The PDK used here is IHP SG13G2 with a modified .lib file: the timing, capacitance and power values were changed, while the .lef, .gds and wire RC files are unchanged. All results below are for the modified .lib, and differ from what the original PDK gives.

$ cat src/rtl/dram_ras_control_pkg.sv
// Shared definitions for the VG8020 slot-3 DRAM row-side controller:
// state encodings, default timing constants and the registered output bundle.
package dram_ras_control_pkg;

  localparam int STATE_W        = 3;
  localparam int DEF_ROW_HOLD   = 1;
  localparam int DEF_PRECHARGE  = 2;
  localparam int DEF_RFSH_BITS  = 7;
  localparam int HOLD_W         = 3;

  typedef enum logic [STATE_W-1:0] {
    ST_IDLE = 3'd0,
    ST_ROW  = 3'd1,
    ST_COL  = 3'd2,
    ST_RFSH = 3'd3,
    ST_PRE  = 3'd4
  } state_t;

  typedef struct packed {
    logic nras;
    logic mux;
    logic nmreqd;
    logic nwe;
    logic busy;
  } ras_out_t;

  localparam ras_out_t OUT_IDLE = '{nras: 1'b1, mux: 1'b0, nmreqd: 1'b1, nwe: 1'b1, busy: 1'b0};

  // A state lasting N cycles loads N-1 so the exit fires on the N-th edge.
  function automatic logic [HOLD_W-1:0] hold_preload(input int cycles);
    return HOLD_W'(cycles - 1);
  endfunction

endpackage

$ cat src/rtl/dram_ras_control_if.sv
// Z80-side bus and DRAM-side strobes of the row controller.
// rfsh_row exists only when REFRESH_COUNTER_EN is defined.
interface dram_ras_control_if
`ifdef REFRESH_COUNTER_EN
  #(parameter int RFSH_BITS = 7)
`endif
  ;
  logic nmreq;
  logic nrfsh;
  logic nsltsl3;
  logic nrd;
  logic nwr;
  logic nras;
  logic mux;
  logic nmreqd;
  logic nwe;
  logic busy;
`ifdef REFRESH_COUNTER_EN
  logic [RFSH_BITS-1:0] rfsh_row;

  modport master (
    output nmreq, nrfsh, nsltsl3, nrd, nwr,
    input  nras, mux, nmreqd, nwe, busy, rfsh_row
  );

  modport slave (
    input  nmreq, nrfsh, nsltsl3, nrd, nwr,
    output nras, mux, nmreqd, nwe, busy, rfsh_row
  );
`else
  modport master (
    output nmreq, nrfsh, nsltsl3, nrd, nwr,
    input  nras, mux, nmreqd, nwe, busy
  );

  modport slave (
    input  nmreq, nrfsh, nsltsl3, nrd, nwr,
    output nras, mux, nmreqd, nwe, busy
  );
`endif

endinterface

$ cat src/rtl/dram_hold_counter.sv
// 3-bit loadable down counter timing ROW and PRE residency.
// Saturates at zero rather than wrapping; zero flag is combinational.
module dram_hold_counter
  import dram_ras_control_pkg::*;
(
  input  logic              clk,
  input  logic              nreset,
  input  logic              load,
  input  logic [HOLD_W-1:0] load_val,
  input  logic              dec,
  output logic              zero
);

  logic [HOLD_W-1:0] count_reg;

  always_ff @(posedge clk or negedge nreset) begin
    if (!nreset) begin
      count_reg <= '0;
    end else if (load) begin
      count_reg <= load_val;
    end else if (dec && (count_reg != '0)) begin
      count_reg <= count_reg - 1'b1;
    end
  end

  assign zero = (count_reg == '0);

endmodule

$ cat src/rtl/dram_ras_control.sv
// DRAM /RAS, row/column mux, early-write /WE and delayed /MREQ generator with RAS-only refresh.
// Optional macro REFRESH_COUNTER_EN adds an internal refresh row counter on rfsh_row.
module dram_ras_control
  import dram_ras_control_pkg::*;
#(
  parameter int ROW_HOLD  = DEF_ROW_HOLD,
  parameter int PRECHARGE = DEF_PRECHARGE
`ifdef REFRESH_COUNTER_EN
  ,
  parameter int RFSH_BITS = DEF_RFSH_BITS
`endif
) (
  input logic               clk,
  input logic               nreset,
  dram_ras_control_if.slave bus
);

  logic s_nmreq_reg;
  logic s_nrfsh_reg;
  logic s_nsltsl3_reg;
  logic s_nrd_reg;
  logic s_nwr_reg;
  logic prev_nmreq_reg;

  state_t   state_reg;
  state_t   state_next;
  ras_out_t out_reg;
  ras_out_t out_next;

  logic              hold_zero;
  logic              hold_load;
  logic [HOLD_W-1:0] hold_val;
  logic              mreq_fall;
  logic              write_req;

  always_ff @(posedge clk or negedge nreset) begin
    if (!nreset) begin
      s_nmreq_reg    <= 1'b1;
      s_nrfsh_reg    <= 1'b1;
      s_nsltsl3_reg  <= 1'b1;
      s_nrd_reg      <= 1'b1;
      s_nwr_reg      <= 1'b1;
      prev_nmreq_reg <= 1'b1;
    end else begin
      s_nmreq_reg    <= bus.nmreq;
      s_nrfsh_reg    <= bus.nrfsh;
      s_nsltsl3_reg  <= bus.nsltsl3;
      s_nrd_reg      <= bus.nrd;
      s_nwr_reg      <= bus.nwr;
      prev_nmreq_reg <= s_nmreq_reg;
    end
  end

  // Only a genuine falling edge starts a cycle; /MREQ that went low during PRE is ignored.
  assign mreq_fall = prev_nmreq_reg & ~s_nmreq_reg;
  // /RD plays no part in /WE; /RD and /WR both low is still a write.
  assign write_req = ~s_nwr_reg | (~s_nrd_reg & ~s_nwr_reg);

  always_ff @(posedge clk or negedge nreset) begin
    if (!nreset) begin
      state_reg <= ST_IDLE;
      out_reg   <= OUT_IDLE;
    end else begin
      state_reg <= state_next;
      out_reg   <= out_next;
    end
  end

  always_comb begin
    state_next = state_reg;
    unique case (state_reg)
      ST_IDLE: begin
        if (mreq_fall) begin
          if (!s_nrfsh_reg) begin
            state_next = ST_RFSH;
          end else if (!s_nsltsl3_reg) begin
            state_next = ST_ROW;
          end
        end
      end
      ST_ROW: begin
        if (s_nmreq_reg) begin
          state_next = ST_PRE;
        end else if (hold_zero) begin
          state_next = ST_COL;
        end
      end
      ST_COL:  if (s_nmreq_reg) state_next = ST_PRE;
      ST_RFSH: if (s_nmreq_reg) state_next = ST_PRE;
      ST_PRE:  if (hold_zero) state_next = ST_IDLE;
      default: state_next = ST_IDLE;
    endcase
  end

  // Outputs are decoded from the next state so they register on the same edge as the state.
  always_comb begin
    out_next = '{nras: 1'b1, mux: 1'b0, nmreqd: 1'b1, nwe: 1'b1, busy: 1'b1};
    unique case (state_next)
      ST_IDLE: out_next.busy = 1'b0;
      ST_ROW:  out_next.nras = 1'b0;
      ST_COL: begin
        out_next.nras   = 1'b0;
        out_next.mux    = 1'b1;
        out_next.nmreqd = 1'b0;
        out_next.nwe    = ((state_reg == ST_COL) ? out_reg.nwe : 1'b1) & ~write_req;
      end
      ST_RFSH: out_next.nras = 1'b0;
      ST_PRE:  out_next.busy = 1'b1;
      default: out_next = OUT_IDLE;
    endcase
  end

  assign hold_load = (state_next != state_reg);
  assign hold_val  = (state_next == ST_ROW) ? hold_preload(ROW_HOLD) : hold_preload(PRECHARGE);

  dram_hold_counter u_hold (
    .clk      (clk),
    .nreset   (nreset),
    .load     (hold_load),
    .load_val (hold_val),
    .dec      (~hold_load),
    .zero     (hold_zero)
  );

  assign bus.nras   = out_reg.nras;
  assign bus.mux    = out_reg.mux;
  assign bus.nmreqd = out_reg.nmreqd;
  assign bus.nwe    = out_reg.nwe;
  assign bus.busy   = out_reg.busy;

`ifdef REFRESH_COUNTER_EN
  logic [RFSH_BITS-1:0] rfsh_row_reg;

  always_ff @(posedge clk or negedge nreset) begin
    if (!nreset) begin
      rfsh_row_reg <= '0;
    end else if ((state_reg == ST_RFSH) && (state_next == ST_PRE)) begin
      rfsh_row_reg <= rfsh_row_reg + 1'b1;
    end
  end

  assign bus.rfsh_row = rfsh_row_reg;
`endif

endmodule

$ cat src/flat_wrapper.sv
// flat-port wrapper written by rule: the top's interface ports become plain ports
module dram_ras_control_flat import dram_ras_control_pkg::*;
#(
  parameter int ROW_HOLD  = DEF_ROW_HOLD,
  parameter int PRECHARGE = DEF_PRECHARGE

)
  (clk, nreset, bus_nmreq, bus_nrfsh, bus_nsltsl3, bus_nrd, bus_nwr, bus_nras, bus_mux, bus_nmreqd, bus_nwe, bus_busy);
  dram_ras_control_if bus_i ();
  input logic clk;
  input logic nreset;
  input wire logic [$bits(bus_i.nmreq)-1:0] bus_nmreq;
  input wire logic [$bits(bus_i.nrfsh)-1:0] bus_nrfsh;
  input wire logic [$bits(bus_i.nsltsl3)-1:0] bus_nsltsl3;
  input wire logic [$bits(bus_i.nrd)-1:0] bus_nrd;
  input wire logic [$bits(bus_i.nwr)-1:0] bus_nwr;
  output wire logic [$bits(bus_i.nras)-1:0] bus_nras;
  output wire logic [$bits(bus_i.mux)-1:0] bus_mux;
  output wire logic [$bits(bus_i.nmreqd)-1:0] bus_nmreqd;
  output wire logic [$bits(bus_i.nwe)-1:0] bus_nwe;
  output wire logic [$bits(bus_i.busy)-1:0] bus_busy;
  assign bus_i.nmreq = bus_nmreq;
  assign bus_i.nrfsh = bus_nrfsh;
  assign bus_i.nsltsl3 = bus_nsltsl3;
  assign bus_i.nrd = bus_nrd;
  assign bus_i.nwr = bus_nwr;
  assign bus_nras = bus_i.nras;
  assign bus_mux = bus_i.mux;
  assign bus_nmreqd = bus_i.nmreqd;
  assign bus_nwe = bus_i.nwe;
  assign bus_busy = bus_i.busy;
  dram_ras_control #(.ROW_HOLD(ROW_HOLD), .PRECHARGE(PRECHARGE)) u_core (.clk(clk), .nreset(nreset), .bus(bus_i));
endmodule
$ cat config.mk
export PLATFORM = ihp-sg13g2
export DESIGN_NAME = dram_ras_control_flat
export DESIGN_NICKNAME = d
export VERILOG_FILES = /design/src/rtl/dram_ras_control_pkg.sv /design/src/rtl/dram_ras_control_if.sv /design/src/rtl/dram_hold_counter.sv /design/src/rtl/dram_ras_control.sv /design/src/flat_wrapper.sv
export SDC_FILE = /design/constraint.sdc
export NUM_CORES = 1
export LEC_CHECK = 0
export CORE_AREA = 20 20 83 86
export DETAILED_ROUTE_END_ITERATION = 6
export DIE_AREA = 0 0 103 106
export DONT_BUFFER_PORTS = 1
export LIB_FILES = /design/modified/sg13g2_stdcell_typ_1p20V_25C.lib
export PLACE_DENSITY = 0.48
export SLEW_MARGIN = 20
export SYNTH_ARGS = -nofsm -noshare
export SYNTH_HDL_FRONTEND = slang
export SYNTH_SLANG_ARGS = --single-unit
export TNS_END_PERCENT = 10
$ cat constraint.sdc
create_clock -name clk -period 2.05 [get_ports clk]
set_clock_uncertainty 0.2 [all_clocks]
set_input_delay 0.3075 -clock clk [delete_from_list [all_inputs] [get_ports clk]]
set_output_delay 0.3075 -clock clk [all_outputs]
set_load 0.02 [all_outputs]
$ cat ihp-sg13g2_excerpts/config.mk
# From ihp-sg13g2/config.mk (excerpt)
# The design's config.mk overrides what is set with ?=.
export DONT_USE_CELLS += \
sg13g2_lgcp_1 \
sg13g2_sighold \
sg13g2_slgcp_1 \
sg13g2_dfrbp_2
export IO_PLACER_V ?= Metal2
export IO_PLACER_H ?= Metal3
export MIN_ROUTING_LAYER    ?= Metal2
export MAX_ROUTING_LAYER    ?= Metal5
$ cat ihp-sg13g2_excerpts/tech.lef
# From ihp-sg13g2/lef/sg13g2_tech.lef (excerpt)
LAYER Metal2
  TYPE ROUTING ;
  DIRECTION VERTICAL ;
  PITCH 0.48 ;
  WIDTH 0.20 ;
END Metal2
LAYER Metal3
  TYPE ROUTING ;
  DIRECTION HORIZONTAL ;
  PITCH 0.42 ;
  WIDTH 0.20 ;
END Metal3
LAYER Metal4
  TYPE ROUTING ;
  DIRECTION VERTICAL ;
  PITCH 0.48 ;
  WIDTH 0.20 ;
END Metal4
LAYER Metal5
  TYPE ROUTING ;
  DIRECTION HORIZONTAL ;
  PITCH 0.42 ;
  WIDTH 0.20 ;
END Metal5
# From ihp-sg13g2/lef/sg13g2_stdcell.lef (excerpt)
SITE CoreSite
  CLASS CORE ;
  SIZE 0.48 BY 3.78 ;
END CoreSite
$ cat ihp-sg13g2_excerpts/setRC.tcl
# From ihp-sg13g2/setRC.tcl (excerpt)
# kohm/um and pF/um, for estimates until the routed wires are extracted.
set_layer_rc -layer Metal2 -resistance 2.53519E-03 -capacitance 1.69121E-04
set_layer_rc -layer Metal3 -resistance 1.54329E-03 -capacitance 1.82832E-04
set_layer_rc -layer Metal4 -resistance 6.31424E-04 -capacitance 1.66454E-04
set_layer_rc -layer Metal5 -resistance 6.84051E-04 -capacitance 8.57431E-05
set_wire_rc -signal -resistance 2.07259E-03 -capacitance 1.73072E-04
set_wire_rc -clock -resistance 2.48603E-03 -capacitance 1.44812E-04
$ cat ihp-sg13g2_excerpts/modified/cells.lib
/* modified .lib (not the original values) */
/* An excerpt, not the whole library; the values are the modified ones that the flow read. It holds,
   for a selection of cell families, the type with the most total area after synthesis of run 1.
   Some cells of the worst setup path after layout of run 1 are included. Some of that path's arcs
   have their delay table, with only the index points near the path's slews and loads. The other
   tables are samples, cut to their first index points. Everything else is left out. */
/* /design/modified/sg13g2_stdcell_typ_1p20V_25C.lib (modified) */
library (sg13g2_stdcell_typ_1p20V_25C) {
  delay_model : table_lookup;
  capacitive_load_unit (1,pf);
  leakage_power_unit : "1pW";
  time_unit : "1ns";
  voltage_unit : "1V";
  nom_voltage : 1.2;
  power_lut_template (POWER_7x7ds1) {
    variable_1 : input_transition_time;
    variable_2 : total_output_net_capacitance;
  }
  lu_table_template (TIMING_DELAY_7x7ds1) {
    variable_1 : input_net_transition;
    variable_2 : total_output_net_capacitance;
  }
  power_lut_template (passive_POWER_7x1ds1) {
    variable_1 : input_transition_time;
  }
  cell (sg13g2_a21oi_1) {
    area : 9.072;
    cell_leakage_power : 239.257;
    pin (Y) {
      direction : "output";
      function : "!((A1*A2)+B1)";
      max_capacitance : 0.3;
      timing () {
        related_pin : "A1";
        timing_sense : negative_unate;
        timing_type : combinational;
        cell_rise (TIMING_DELAY_7x7ds1) {
          index_1 ("0.0186, 0.0966");
          index_2 ("0.001, 0.0234, 0.039");
          values ( \
            "0.0375282, 0.142962, 0.214989", \
            "0.0581182, 0.16893, 0.241295" \
          );
        }
      }
    }
    pin (A1) {
      direction : "input";
      capacitance : 0.00355643;
    }
    pin (A2) {
      direction : "input";
      capacitance : 0.0035984;
    }
    pin (B1) {
      direction : "input";
      capacitance : 0.00339638;
    }
  }
  cell (sg13g2_dfrbpq_1) {
    area : 48.9888;
    cell_leakage_power : 1112.92;
    pin (Q) {
      direction : "output";
      function : "IQ";
      max_capacitance : 0.3;
      timing () {
        related_pin : "CLK";
        timing_sense : non_unate;
        timing_type : rising_edge;
        cell_rise (TIMING_DELAY_7x7ds1) {
          index_1 ("0.0186, 0.0966, 0.174");
          index_2 ("0.001, 0.0234");
          values ( \
            "0.154749, 0.21934", \
            "0.191944, 0.257105", \
            "0.217356, 0.282398" \
          );
        }
      }
    }
    pin (CLK) {
      direction : "input";
      capacitance : 0.00224344;
      internal_power () {
        rise_power (passive_POWER_7x1ds1) {
          index_1 ("0.0186, 0.0966, 0.174");
          values ( \
            "0.0146922, 0.0141785, 0.0142136" \
          );
        }
      }
    }
    pin (D) {
      direction : "input";
      capacitance : 0.00114989;
    }
    pin (RESET_B) {
      direction : "input";
      capacitance : 0.00412019;
    }
    ff (IQ,IQN) {
      clear : "RESET_B'";
      clocked_on : "CLK";
      next_state : "D";
    }
  }
  cell (sg13g2_inv_1) {
    area : 5.4432;
    cell_leakage_power : 173.889;
    pin (Y) {
      direction : "output";
      function : "!(A)";
      max_capacitance : 0.3;
      timing () {
        related_pin : "A";
        timing_sense : negative_unate;
        timing_type : combinational;
        cell_rise (TIMING_DELAY_7x7ds1) {
          index_1 ("0.0186, 0.0966, 0.174");
          index_2 ("0.001, 0.0234");
          values ( \
            "0.0232381, 0.0959335", \
            "0.0450117, 0.143938", \
            "0.055889, 0.181964" \
          );
        }
      }
      internal_power () {
        related_pin : "A";
        rise_power (POWER_7x7ds1) {
          index_1 ("0.0186, 0.0966");
          index_2 ("0.001, 0.0234, 0.039");
          values ( \
            "0.00159429, 0.00205016, 0.00204389", \
            "0.00159382, 0.00179639, 0.00187689" \
          );
        }
      }
    }
    pin (A) {
      direction : "input";
      capacitance : 0.0031542;
    }
  }
  cell (sg13g2_mux2_2) {
    area : 19.9584;
    cell_leakage_power : 531.982;
    pin (X) {
      direction : "output";
      function : "(!S*A0)+(S*A1)";
      max_capacitance : 0.6;
      timing () {
        related_pin : "A1";
        timing_sense : positive_unate;
        timing_type : combinational;
        cell_fall (TIMING_DELAY_7x7ds1) {
          index_1 ("0.0186, 0.0966, 0.174");
          index_2 ("0.001, 0.0468");
          values ( \
            "0.0831389, 0.145983", \
            "0.106713, 0.169805", \
            "0.126392, 0.190924" \
          );
        }
      }
    }
    pin (A0) {
      direction : "input";
      capacitance : 0.00224538;
    }
    pin (A1) {
      direction : "input";
      capacitance : 0.00232897;
    }
    pin (S) {
      direction : "input";
      capacitance : 0.00408417;
    }
  }
  cell (sg13g2_nand2b_1) {
    area : 9.072;
    cell_leakage_power : 178.779;
    pin (Y) {
      direction : "output";
      function : "!(!A_N*B)";
      max_capacitance : 0.3;
    }
    pin (A_N) {
      direction : "input";
      capacitance : 0.00208523;
    }
    pin (B) {
      direction : "input";
      capacitance : 0.00281359;
    }
  }
  cell (sg13g2_nand3b_1) {
    area : 12.7008;
    pin (Y) {
      direction : "output";
      function : "!(!A_N*B*C)";
      max_capacitance : 0.3;
      timing () {
        related_pin : "B";
        timing_sense : negative_unate;
        timing_type : combinational;
        cell_fall (TIMING_DELAY_7x7ds1) {
          index_1 ("0.0966, 0.174");
          index_2 ("0.001, 0.0234");
          values ( \
            "0.0883204, 0.246274", \
            "0.106837, 0.280174" \
          );
        }
      }
    }
    pin (A_N) {
      direction : "input";
      capacitance : 0.00206698;
    }
    pin (B) {
      direction : "input";
      capacitance : 0.00276497;
    }
    pin (C) {
      direction : "input";
      capacitance : 0.00278055;
    }
  }
  cell (sg13g2_nor3_1) {
    area : 9.072;
    cell_leakage_power : 126.462;
    pin (Y) {
      direction : "output";
      function : "!(A+B+C)";
      max_capacitance : 0.3;
      internal_power () {
        related_pin : "C";
        rise_power (POWER_7x7ds1) {
          index_1 ("0.0186, 0.0966, 0.174");
          index_2 ("0.001, 0.0234, 0.039");
          values ( \
            "0.00280423, 0.0031127, 0.00310662", \
            "0.00267679, 0.00291017, 0.00292441", \
            "0.00278797, 0.00285753, 0.00287231" \
          );
        }
      }
    }
    pin (A) {
      direction : "input";
      capacitance : 0.00252922;
    }
    pin (B) {
      direction : "input";
      capacitance : 0.0025387;
    }
    pin (C) {
      direction : "input";
      capacitance : 0.00243496;
    }
  }
  cell (sg13g2_nor3_2) {
    area : 16.3296;
    pin (Y) {
      direction : "output";
      function : "!(A+B+C)";
      max_capacitance : 0.6;
      timing () {
        related_pin : "B";
        timing_sense : negative_unate;
        timing_type : combinational;
        cell_fall (TIMING_DELAY_7x7ds1) {
          index_1 ("0.0186, 0.0966");
          index_2 ("0.001, 0.0468, 0.078");
          values ( \
            "0.0220968, 0.0671821, 0.0966977", \
            "0.0450606, 0.107023, 0.138632" \
          );
        }
      }
    }
    pin (A) {
      direction : "input";
      capacitance : 0.00483814;
    }
    pin (B) {
      direction : "input";
      capacitance : 0.00483151;
    }
    pin (C) {
      direction : "input";
      capacitance : 0.00468035;
    }
  }
  cell (sg13g2_o21ai_1) {
    area : 9.072;
    cell_leakage_power : 284.94;
    pin (Y) {
      direction : "output";
      function : "!((A1+A2)*B1)";
      max_capacitance : 0.3;
      timing () {
        related_pin : "A2";
        timing_sense : negative_unate;
        timing_type : combinational;
        cell_rise (TIMING_DELAY_7x7ds1) {
          index_1 ("0.0186, 0.0966");
          index_2 ("0.0234, 0.039, 0.0648");
          values ( \
            "0.129818, 0.194242, 0.300665", \
            "0.151195, 0.21583, 0.322324" \
          );
        }
      }
    }
    pin (A1) {
      direction : "input";
      capacitance : 0.00360756;
    }
    pin (A2) {
      direction : "input";
      capacitance : 0.00357444;
    }
    pin (B1) {
      direction : "input";
      capacitance : 0.0034343;
    }
  }
  cell (sg13g2_or3_1) {
    area : 12.7008;
    cell_leakage_power : 248.723;
    pin (X) {
      direction : "output";
      function : "(A+B+C)";
      max_capacitance : 0.3;
      timing () {
        related_pin : "A";
        timing_sense : positive_unate;
        timing_type : combinational;
        cell_rise (TIMING_DELAY_7x7ds1) {
          index_1 ("0.0186, 0.0966");
          index_2 ("0.001, 0.0234");
          values ( \
            "0.045835, 0.0938599", \
            "0.0748638, 0.123169" \
          );
        }
      }
    }
    pin (A) {
      direction : "input";
      capacitance : 0.002698;
    }
    pin (B) {
      direction : "input";
      capacitance : 0.00262874;
    }
    pin (C) {
      direction : "input";
      capacitance : 0.0024992;
    }
  }
}
Results with the modified .lib:
; ---- The excerpt's cells in the synthesized netlist of run 1
[synth_cells_by_type]
columns = cell_type, n, total_area_um2
row1 = dfrbpq_1, 16, 783.8
row2 = inv_1, 13, 70.8
row3 = nor3_1, 7, 63.5
row4 = a21oi_1, 3, 27.2
row5 = mux2_2, 1, 20.0
row6 = nand2b_1, 2, 18.1
row7 = o21ai_1, 2, 18.1
row8 = nor3_2, 1, 16.3
row9 = nand3b_1, 1, 12.7
row10 = or3_1, 1, 12.7
row11 = other types (12), 19, 190.5
row12 = total, 66, 1233.8

; ---- Cell delays on the worst setup path of the routed design of run 1
; Extracted parasitics: loads include the wires, and delays are computed at the effective capacitance, not at the whole load.
[layout_path_start]
kind = reg2reg
launch_clock_arrival_ns = 0.1499
[layout_path_arcs]
columns = cell_type, arc, edges, input_wire_delay_ns, input_transition_ns, fanout, load_pF, cell_delay_ns, out_arrival_ns
row1 = dfrbpq_1, CLK -> Q, rise -> rise, 0.0000, 0.0368, 5, 0.0214, 0.2222, 0.3721
row2 = nor3_2, B -> Y, rise -> fall, 0.0003, 0.0931, 4, 0.0155, 0.0634, 0.4358
row3 = mux2_2, A1 -> X, fall -> fall, 0.0002, 0.0417, 3, 0.0126, 0.1060, 0.5419
row4 = o21ai_1, A2 -> Y, fall -> rise, 0.0001, 0.0350, 6, 0.0263, 0.1460, 0.6880
row5 = nand3b_1, B -> Y, rise -> fall, 0.0004, 0.1699, 1, 0.0017, 0.1110, 0.7994
[layout_path_end]
arrival_ns = 0.7995
required_time_ns = 1.8772
setup_slack_ns = 1.0778

Results with the modified .lib:
==> results of run 1 <==
metrics by stage:
step | setup slack [ns] | power [mW]
global route | 0.9930 | 1.037
floorplan | 1.169 | 0.8504
global placement | 1.069 | 0.8849
detailed placement | 1.071 | 0.8830
CTS | 1.060 | 1.005
finish | 1.078 | 0.9998
timing repair:
item | 4_1_cts | 5_1_grt
hold endpoints to repair | 2 | 2
resized for setup | 0 | 0
setup buffers | 0 | 0
hold buffers | 2 | 2
cell type report:
type | count | area (um2)
fill | 249 | 2429
sequential | 16 | 783.8
timing repair buffer | 4 | 65.32
multi-input combinational | 37 | 379.2
inverter | 13 | 70.76
clock buffer | 5 | 45.36
cells by family after synthesis:
group                  Yosys count  synth area share, %
flip-flops                      16                63.53
buffers and inverters           13                5.735
AND/OR/NAND/NOR                 26                20.15
AO/OA/AOI/OAI                   10                8.968
multiplexers                     1                1.618
power by group:
part           switching [mW]  internal (mW)  total (mW)
sequential             0.0407          0.684       0.725
combinational          0.0814         0.0731       0.154
clock                  0.0552         0.0652       0.121
total                   0.177          0.822        1.00
placed cells by master (no fill, tap or decap):
cell type,count
a21oi_2,1
inv_1,13
nand3b_1,1
nand3_1,2
nor2b_2,1
a22oi_1,1
nor3_1,7
nor2_1,4
o21ai_1,2
nor4_1,1
mux2_2,1
nor3_2,1
or3_1,1
nor2b_1,3
dlygate4sd3_1,4
nand2b_1,2
or2_1,1
nor2_2,1
nand2_1,1
a21o_1,2
a221oi_1,1
buf_2,5
a21oi_1,3
dfrbpq_1,16
worst min path at each step:
stage                       startpoint                    end  slack (ns)  cells past startpoint
finish              u_core.s_nmreq_reg  u_core.prev_nmreq_reg        0.04                      0
global route                    nreset        u_core.bus.busy        0.03                      0
CTS                            bus_nwr       u_core.s_nwr_reg      0.0003                      1
detailed placement  u_core.s_nmreq_reg  u_core.prev_nmreq_reg        0.03                      0
global placement    u_core.s_nmreq_reg  u_core.prev_nmreq_reg        0.04                      0
floorplan           u_core.s_nmreq_reg  u_core.prev_nmreq_reg        0.01                      0
metal layers:
layer	track usage (%)	wire, um	vias up
Metal1	-	-	249
Metal4	0	10	0
Metal5	0	0	-
Metal3	3.950	726	4
Metal2	5.747	857	176
==> impl_metrics.ini, run 1 <==
[outcome]
status = completed

[floorplanning]
rows = 16
initial_utilization_pct = 32.69
die_h_um = 106
nWellTaps = 0
ios = 12
coreArea_mm2 = 0.003774
dieArea_mm2 = 0.01092
die_w_um = 103

[place]
place_area_mm2 = 0.001234
dp_hpwl_mm = 1.197
portBuffers = 0
place_inst = 66
place.gp.congestion = 0.4867

[final_layout]
area_growth_pct = 8.971
nets = 84
stdcell_count = 75
drive_gt1_share_pct = 13.33
n_antenna_cell = 0
fin_util_pct = 35.63
fin_area_mm2 = 0.001344

[synthesis]
yosys_register_bits = 16
synth_common_cells = 16 x dfrbpq_1, 13 x inv_1, 7 x nor3_1
synth_seq_area_share_pct = 63.53
syn_area_per_cell_um2 = 18.69
syn_area_mm2 = 0.001234
synth_fp_nets = 73
synthTopCellsByArea = dfrbpq_1 64%, inv_1 5.7%, nor3_1 5.1%, nor2_1 2.4%, a21oi_1 2.2%
synth_top_flop_cell = dfrbpq_1
synth_cells = 66
synth_top_area_share_pct = 63.53
netlist.top_cell.by_area = dfrbpq_1
yosys.cell_types.count = 22
yosysWarningCount = 1
synth.most_common_cell = dfrbpq_1

[drt]
first_iter_violations = 15
detail-route-antenna-nets = 0
via_per_inst = 5.720
wirelength_mm = 1.595
route.detailed.drc = 0
wire_per_inst_um = 21.27
vias = 429
drt_first_pass_iters = 2

[flow_run]
maxCapViolations = 0

[worst_setup_path]
r2r_cells = 4
required_ns = 1.88
cp_top_family = flip-flops
startpoint = u_core.u_hold.count_reg[0]
worst-path-buf-inv = 0
critPathKind = reg -> reg
cp_num_cells = 4
cp-start-kind = flop
crit_path_max_fanout = 6
r2r_end = u_core.bus.busy
arrival_ns = 0.80
crit_end = u_core.bus.busy
timing.rr.start = u_core.u_hold.count_reg[0]
crit_slowest_cell = dfrbpq_1
critPathCaptureType = flop
r2r_slack_ns = 1.08
cp_cell_sequence = nor3_2, mux2_2, o21ai_1, nand3b_1
slowest_delay_ns = 0.22

[sta]
fin_hold_ws_ns = 0.04303
drv_slew = 0
tns_ns = 0
rsz0062_at_grt = false
setup_viol = 0
worst_slew_pin_slew_ns = 0.1699
max_freq_ghz = 1.029
relSlewSlack_pct = 93.22
min_period_ns = 0.9722
fin_crit_sh_pct = 47.42
hold_viol = 0
drv_fanout = 0

[global_route]
grt_use_total_pct = 2.360
grt_max_degree = 17
grt_pass1_wl_mm = 2.692
grt_pass1_vias = 432
grt-ovfl-total = 0
antenna_found_initial = 0

[clock_tree]
cts.sink_count = 16
htree_levels = 2
cts_max_path_buffers = 2
clk_latency_ns = 0.15
cts_tree = done
clockRootBuffer = buf_2
clk_pin_slew_ns = 0.04
numCtsBuffers = 5

[power]
p_leak_nw = 276.3
peakVddDrop_uv = 2307
power.density_mw_per_mm2 = 743.6

[worst_hold_path]
hold_path_class = reg -> reg
No activity file was read; power rests on OpenSTA's default activity.
==> run 2: changes to the inputs <==
- ABC_AREA: unset -> 1
- PLACE_DENSITY: 0.48 -> 0.51
- clock period: 2.05 -> 0.86 ns (I/O delays scaled with it)
Results with the modified .lib:
==> run 2 against run 1 <==
  * The flow now finishes with violations (setup timing)
  * Flip-flop and latch count stayed put
  * Critical path depth increased by 3
  * Clock power rose to 2.9 times the previous value
  * Synthesized area rose by 2.9%
  * First-iteration DRC count grew 20%
  * Combinational power grew to 3.7 times the previous value
  * Core utilization up 6.4 points
  * Critical path type unchanged
  * Largest power group unchanged
==> impl_metrics.ini, run 2 <==
[drt]
wire_per_inst_um = 16.23
route.detailed.drc = 0
vias = 540
drt_first_pass_iters = 3
wirelength_mm = 1.753
first_iter_violations = 18
via_per_inst = 5.000
detail-route-antenna-nets = 0

[clock_tree]
clockRootBuffer = buf_2
cts.sink_count = 16
cts_max_path_buffers = 2
htree_levels = 2
clk_latency_ns = 0.16
numCtsBuffers = 5
clk_pin_slew_ns = 0.04
post-cts-setup-buffers = 0
cts_tree = done

[outcome]
violations = setup timing
status = complete, but fails checks

[floorplanning]
die_h_um = 106
ios = 12
coreArea_mm2 = 0.003774
initial_utilization_pct = 33.65
rows = 16
die_w_um = 103
dieArea_mm2 = 0.01092
nWellTaps = 0

[worst_setup_path]
r2r_cells = 7
cp-start-kind = flop
critPathCaptureType = flop
r2r_slack_ns = -0.10
required_ns = 0.71
arrival_ns = 0.81
timing.rr.start = u_core.s_nmreq_reg
critPathKind = reg -> reg
r2r_end = u_core.u_hold.count_reg[1]
crit_path_max_fanout = 5

[power]
power_mw = 2.703
peakVddDrop_uv = 8059
p_leak_nw = 257.1
power.density_mw_per_mm2 = 1704

[global_route]
grt_pass1_wl_mm = 3.153
use_metal4_pct = 0
grt_max_degree = 17
metal3_usage_pct = 4.378
grt_pass1_vias = 579
use_metal2_pct = 7.034
grt_busiest_layer = Metal2
antenna_found_initial = 0
grt_use_total_pct = 2.755
grt-ovfl-total = 0

[worst_hold_path]
hold_path_class = reg -> reg
hold_depth = 2
hold_end = u_core.bus.nwe
min_from = u_core.s_nwr_reg

[synthesis]
yosys_register_bits = 16
synth_seq_area_share_pct = 61.71
synth_fp_nets = 83
synth_common_cells = 16 x dfrbpq_1, 16 x inv_1, 15 x nor2_1
synth_top_flop_cell = dfrbpq_1
yosys.cell_types.count = 15
syn_area_per_cell_um2 = 16.71
synthTopCellsByArea = dfrbpq_1 62%, nor2_1 8.6%, inv_1 6.9%, o21ai_1 4.3%, nor3_2 3.9%
synth_top_area_share_pct = 61.71
netlist.top_cell.by_area = dfrbpq_1
synth_cells = 76
yosysWarningCount = 1
syn_area_mm2 = 0.001270

[final_layout]
fin_area_mm2 = 0.001586
stdcell_count = 108
final_cell_mix = 20 x buf_1, 14 x inv_1, 13 x nor2_1, 12 x dfrbpq_1, 7 x buf_2
final_common_cell = buf_1
area_growth_pct = 24.86
drive_gt1_share_pct = 24.07
n_antenna_cell = 0
nets = 114

[sta]
max_freq_ghz = 1.038
min_period_ns = 0.9630
hold_viol = 0
worst_slew_pin_slew_ns = 0.1618
drv_fanout = 0
setup_viol = 10
rsz0062_at_grt = true
tns_ns = -0.8748
relSlewSlack_pct = 93.55
setup_ws_ns = -0.1030
fin_crit_sh_pct = 112.0
drv_slew = 0

[place]
place.gp.congestion = 0.4876
dp_hpwl_mm = 1.335
place_area_mm2 = 0.001397
dp_slack_ns = -0.1127
place_inst = 93
portBuffers = 0

[flow_run]
maxCapViolations = 0
## run 2: cell families (layout without fill, tap and decap cells)
group                  after synthesis  count (layout)  share of synthesized area (%)
AO/OA/AOI/OAI                        9               9                          6.429
buffers and inverters               18              50                          8.286
flip-flops                          16              16                          61.71
AND/OR/NAND/NOR                     33              33                          23.57
## run 2: critical path, cell delays in order, from the launching register on
cell and delay [ns]:
dfrbpq_2 0.20, inv_4 0.03, nor2_2 0.06, nand2_2 0.05
nor2b_1 0.06, o21ai_1 0.13, buf_1 0.10, nor3_1 0.03
## run 2: area by class of cell
cell class,instances,area [um2]
fill,242,2188
timing repair buffer,24,223.2
clock buffer,8,67.13
inverter,18,108.9
sequential,16,791.1
multi-input combinational,42,395.5
## run 2: how the worst max path moves through the flow
stage	from	to	slack, ns	depth (start not counted)
finish	u_core.s_nmreq_reg	u_core.u_hold.count_reg[1]	-0.10	7
global route	u_core.s_nmreq_reg	u_core.u_hold.count_reg[1]	-0.19	7
CTS	u_core.s_nmreq_reg	u_core.bus.nwe	-0.11	7
detailed placement	u_core.s_nmreq_reg	u_core.u_hold.count_reg[1]	-0.11	7
global placement	u_core.state_reg[2]	u_core.bus.nras	-0.12	7
floorplan	u_core.s_nmreq_reg	u_core.bus.nwe	-0.05	7
## run 2: power by group
group          internal (mW)  switching [mW]  total, mW
Combinational          0.251           0.313      0.564
Sequential              1.69          0.0906       1.78
Clock                  0.209           0.145      0.354
Total                   2.15           0.548       2.70
## run 2: metrics by stage
stage / util (%) / hold slack [ns]
after floorplan: - / -0.01905
after global placement: 37.02 / -0.01695
after detailed placement: 37.02 / -0.01654
after CTS: 41.39 / 0.07139
after global routing: 42.02 / 0.09305
final: 42.02 / 0.07314
## run 2: per-layer routing
layer	routed length (um)	share of wire (%)
Metal2	953	54
Metal3	775	44
Metal4	24	1.4
Metal5	0	0
## run 2: timing repair
item | 4_1_cts | 5_1_grt
hold buffers | 5 | 0
hold endpoints to repair | 20 | 0
gates resized for setup | 7 | 3
pin swaps | 2 | 1
setup endpoints to repair | 10 | 12
==> run 3: changes to the inputs <==
- CORE_AREA: 20 20 83 86 -> 18 18 81 84
- DIE_AREA: 0 0 103 106 -> 0 0 99 102
Results with the modified .lib:
==> run 3 against run 2 <==
  * Total power increased by 3.0%
  * Global-route usage increased by 0.31 points
  * Final area increased by 4.9%
  * Critical path depth is 1 higher
  * The run still ends with setup timing unresolved
  * Clock power is essentially flat
  * Flip-flop and latch count unchanged
  * Worst setup slack got worse by 0.048 ns
  * Critical endpoint is now u_core.bus.nwe
  * Via count shrank 1.5%
  * Largest power group unchanged
  * Sequential power hardly changed
  * Routed wire length rose by 7.6%
  * Die area down 7.5%
  * Combinational power up 16%
==> impl_metrics.ini, run 3 (synthesis gave the netlist of run 2 again) <==
[outcome]
status = complete, but fails checks
violations = setup timing

[worst_setup_path]
crit_path_max_fanout = 3
arrival_ns = 0.85
critPathKind = reg -> reg
r2r_slack_ns = -0.15
cp_cell_sequence = inv_4, nor2_2, nand2_2, nor2b_2, o21ai_1, buf_1, nor2_2, nor3_2
r2r_cells = 8
crit_end = u_core.bus.nwe
timing.rr.start = u_core.s_nmreq_reg
cp-start-kind = flop
critPathCaptureType = flop
startpoint = u_core.s_nmreq_reg
required_ns = 0.70
cp_common_cell = nor2_2
slowest_delay_ns = 0.20
crit_slowest_cell = dfrbpq_2
r2r_end = u_core.bus.nwe

[final_layout]
n_antenna_cell = 0
final_cell_mix = 22 x buf_1, 15 x inv_1, 12 x nor2_1, 12 x dfrbpq_1, 9 x buf_2
seqCellArea_um2 = 791.1
area_growth_pct = 31.00
drive_gt1_share_pct = 27.19
fin_util_pct = 41.49
multiInputGateArea_um2 = 406.4
final_common_cell = buf_1
nets = 120
num-fill-cells = 258
fin_area_mm2 = 0.001664

[global_route]
grt_max_degree = 17
grt_use_total_pct = 3.066
grt-ovfl-total = 0
antenna_found_initial = 0
grt_pass1_vias = 597
grt_pass1_wl_mm = 3.232

[sta]
fin_hold_ws_ns = 0.07084
setup_viol = 11
relSlewSlack_pct = 94.03
max_freq_ghz = 0.9895
min_period_ns = 1.011
setup_ws_ns = -0.1506
tns_ns = -1.209
rsz0062_at_grt = true
fin_crit_sh_pct = 117.5
drv_slew = 0
hold_viol = 0
drv_fanout = 0
worst_slew_pin_slew_ns = 0.1497

[worst_hold_path]
hold_path_class = reg -> reg

[clock_tree]
numCtsBuffers = 5
cts_tree = done
clk_pin_slew_ns = 0.04
htree_levels = 2
clk_latency_ns = 0.16
clockRootBuffer = buf_2
cts.sink_count = 16
cts_max_path_buffers = 2

[power]
power_mw = 2.783
peakVddDrop_uv = 9351
p_leak_nw = 275.5
power.density_mw_per_mm2 = 1673

[flow_run]
maxCapViolations = 0

[place]
place.gp.congestion = 0.4668
dp_hpwl_mm = 1.305
place_area_mm2 = 0.001421
portBuffers = 0

[drt]
first_iter_violations = 15
wire_per_inst_um = 16.54
drt_first_pass_iters = 2
wirelength_mm = 1.886
detail-route-antenna-nets = 0
vias = 532
route.detailed.drc = 0
via_per_inst = 4.667

[floorplanning]
nWellTaps = 0
rows = 17
initial_utilization_pct = 31.67
ios = 12
die_w_um = 99
dieArea_mm2 = 0.01010
coreArea_mm2 = 0.004010
die_h_um = 102
run 3: what timing repair did:
item,4_1_cts,5_1_grt
gates cloned,0,0
gates resized for setup,2,16
hold endpoints to repair,20,0
hold buffers,5,0
pin swaps,1,5
setup endpoints to repair,10,27
setup buffers,0,3
run 3: per-layer routing:
metal | wire length (um) | vias up | track usage, % | part of all wire (%)
Metal3 | 832 | 4 | 5.277 | 44
Metal2 | 1039 | 208 | 7.146 | 55
Metal5 | 0 | - | 0 | 0
Metal4 | 14 | 0 | 0 | 0.74
Metal1 | - | 320 | - | -
run 3: critical path, delay by kind of cell, from the launching register on:
family                 cells  cell delay [ns]
AO/OA/AOI/OAI              1             0.10
flip-flops                 1             0.20
AND/OR/NAND/NOR            5             0.28
buffers and inverters      2             0.12
run 3: metrics by stage:
| stage | setup slack, ns | instances |
|---|---|---|
| after floorplan | -0.05277 | 76 |
| after global placement | -0.1194 | 96 |
| after detailed placement | -0.1158 | 96 |
| after CTS | -0.1194 | 109 |
| after global routing | -0.2141 | 114 |
| final | -0.1506 | 114 |
run 3: report_power, final:
| part | internal (mW) | switching [mW] | total, mW |
|---|---|---|---|
| clock | 0.209 | 0.146 | 0.355 |
| sequential | 1.69 | 0.0859 | 1.78 |
| combinational | 0.313 | 0.340 | 0.653 |
run 3: area by class of cell:
type                            count  area share [%]
Sequential cell                    16           47.55
Multi-Input combinational cell     42           24.43
Timing Repair Buffer               30           17.56
Inverter                           18           6.434
Clock buffer                        8           4.035
run 3: worst min-delay path by stage:
stage                                 from                  to  slack, ns  depth (start not counted)
after floorplan                  bus_nmreq  u_core.s_nmreq_reg      -0.02                          1
after global placement           bus_nrfsh  u_core.s_nrfsh_reg      -0.02                          1
after detailed placement           bus_nwr    u_core.s_nwr_reg      -0.02                          1
after global routing      u_core.s_nwr_reg      u_core.bus.nwe       0.08                          2
after CTS                 u_core.s_nwr_reg      u_core.bus.nwe       0.07                          2
final                     u_core.s_nwr_reg      u_core.bus.nwe       0.07                          2
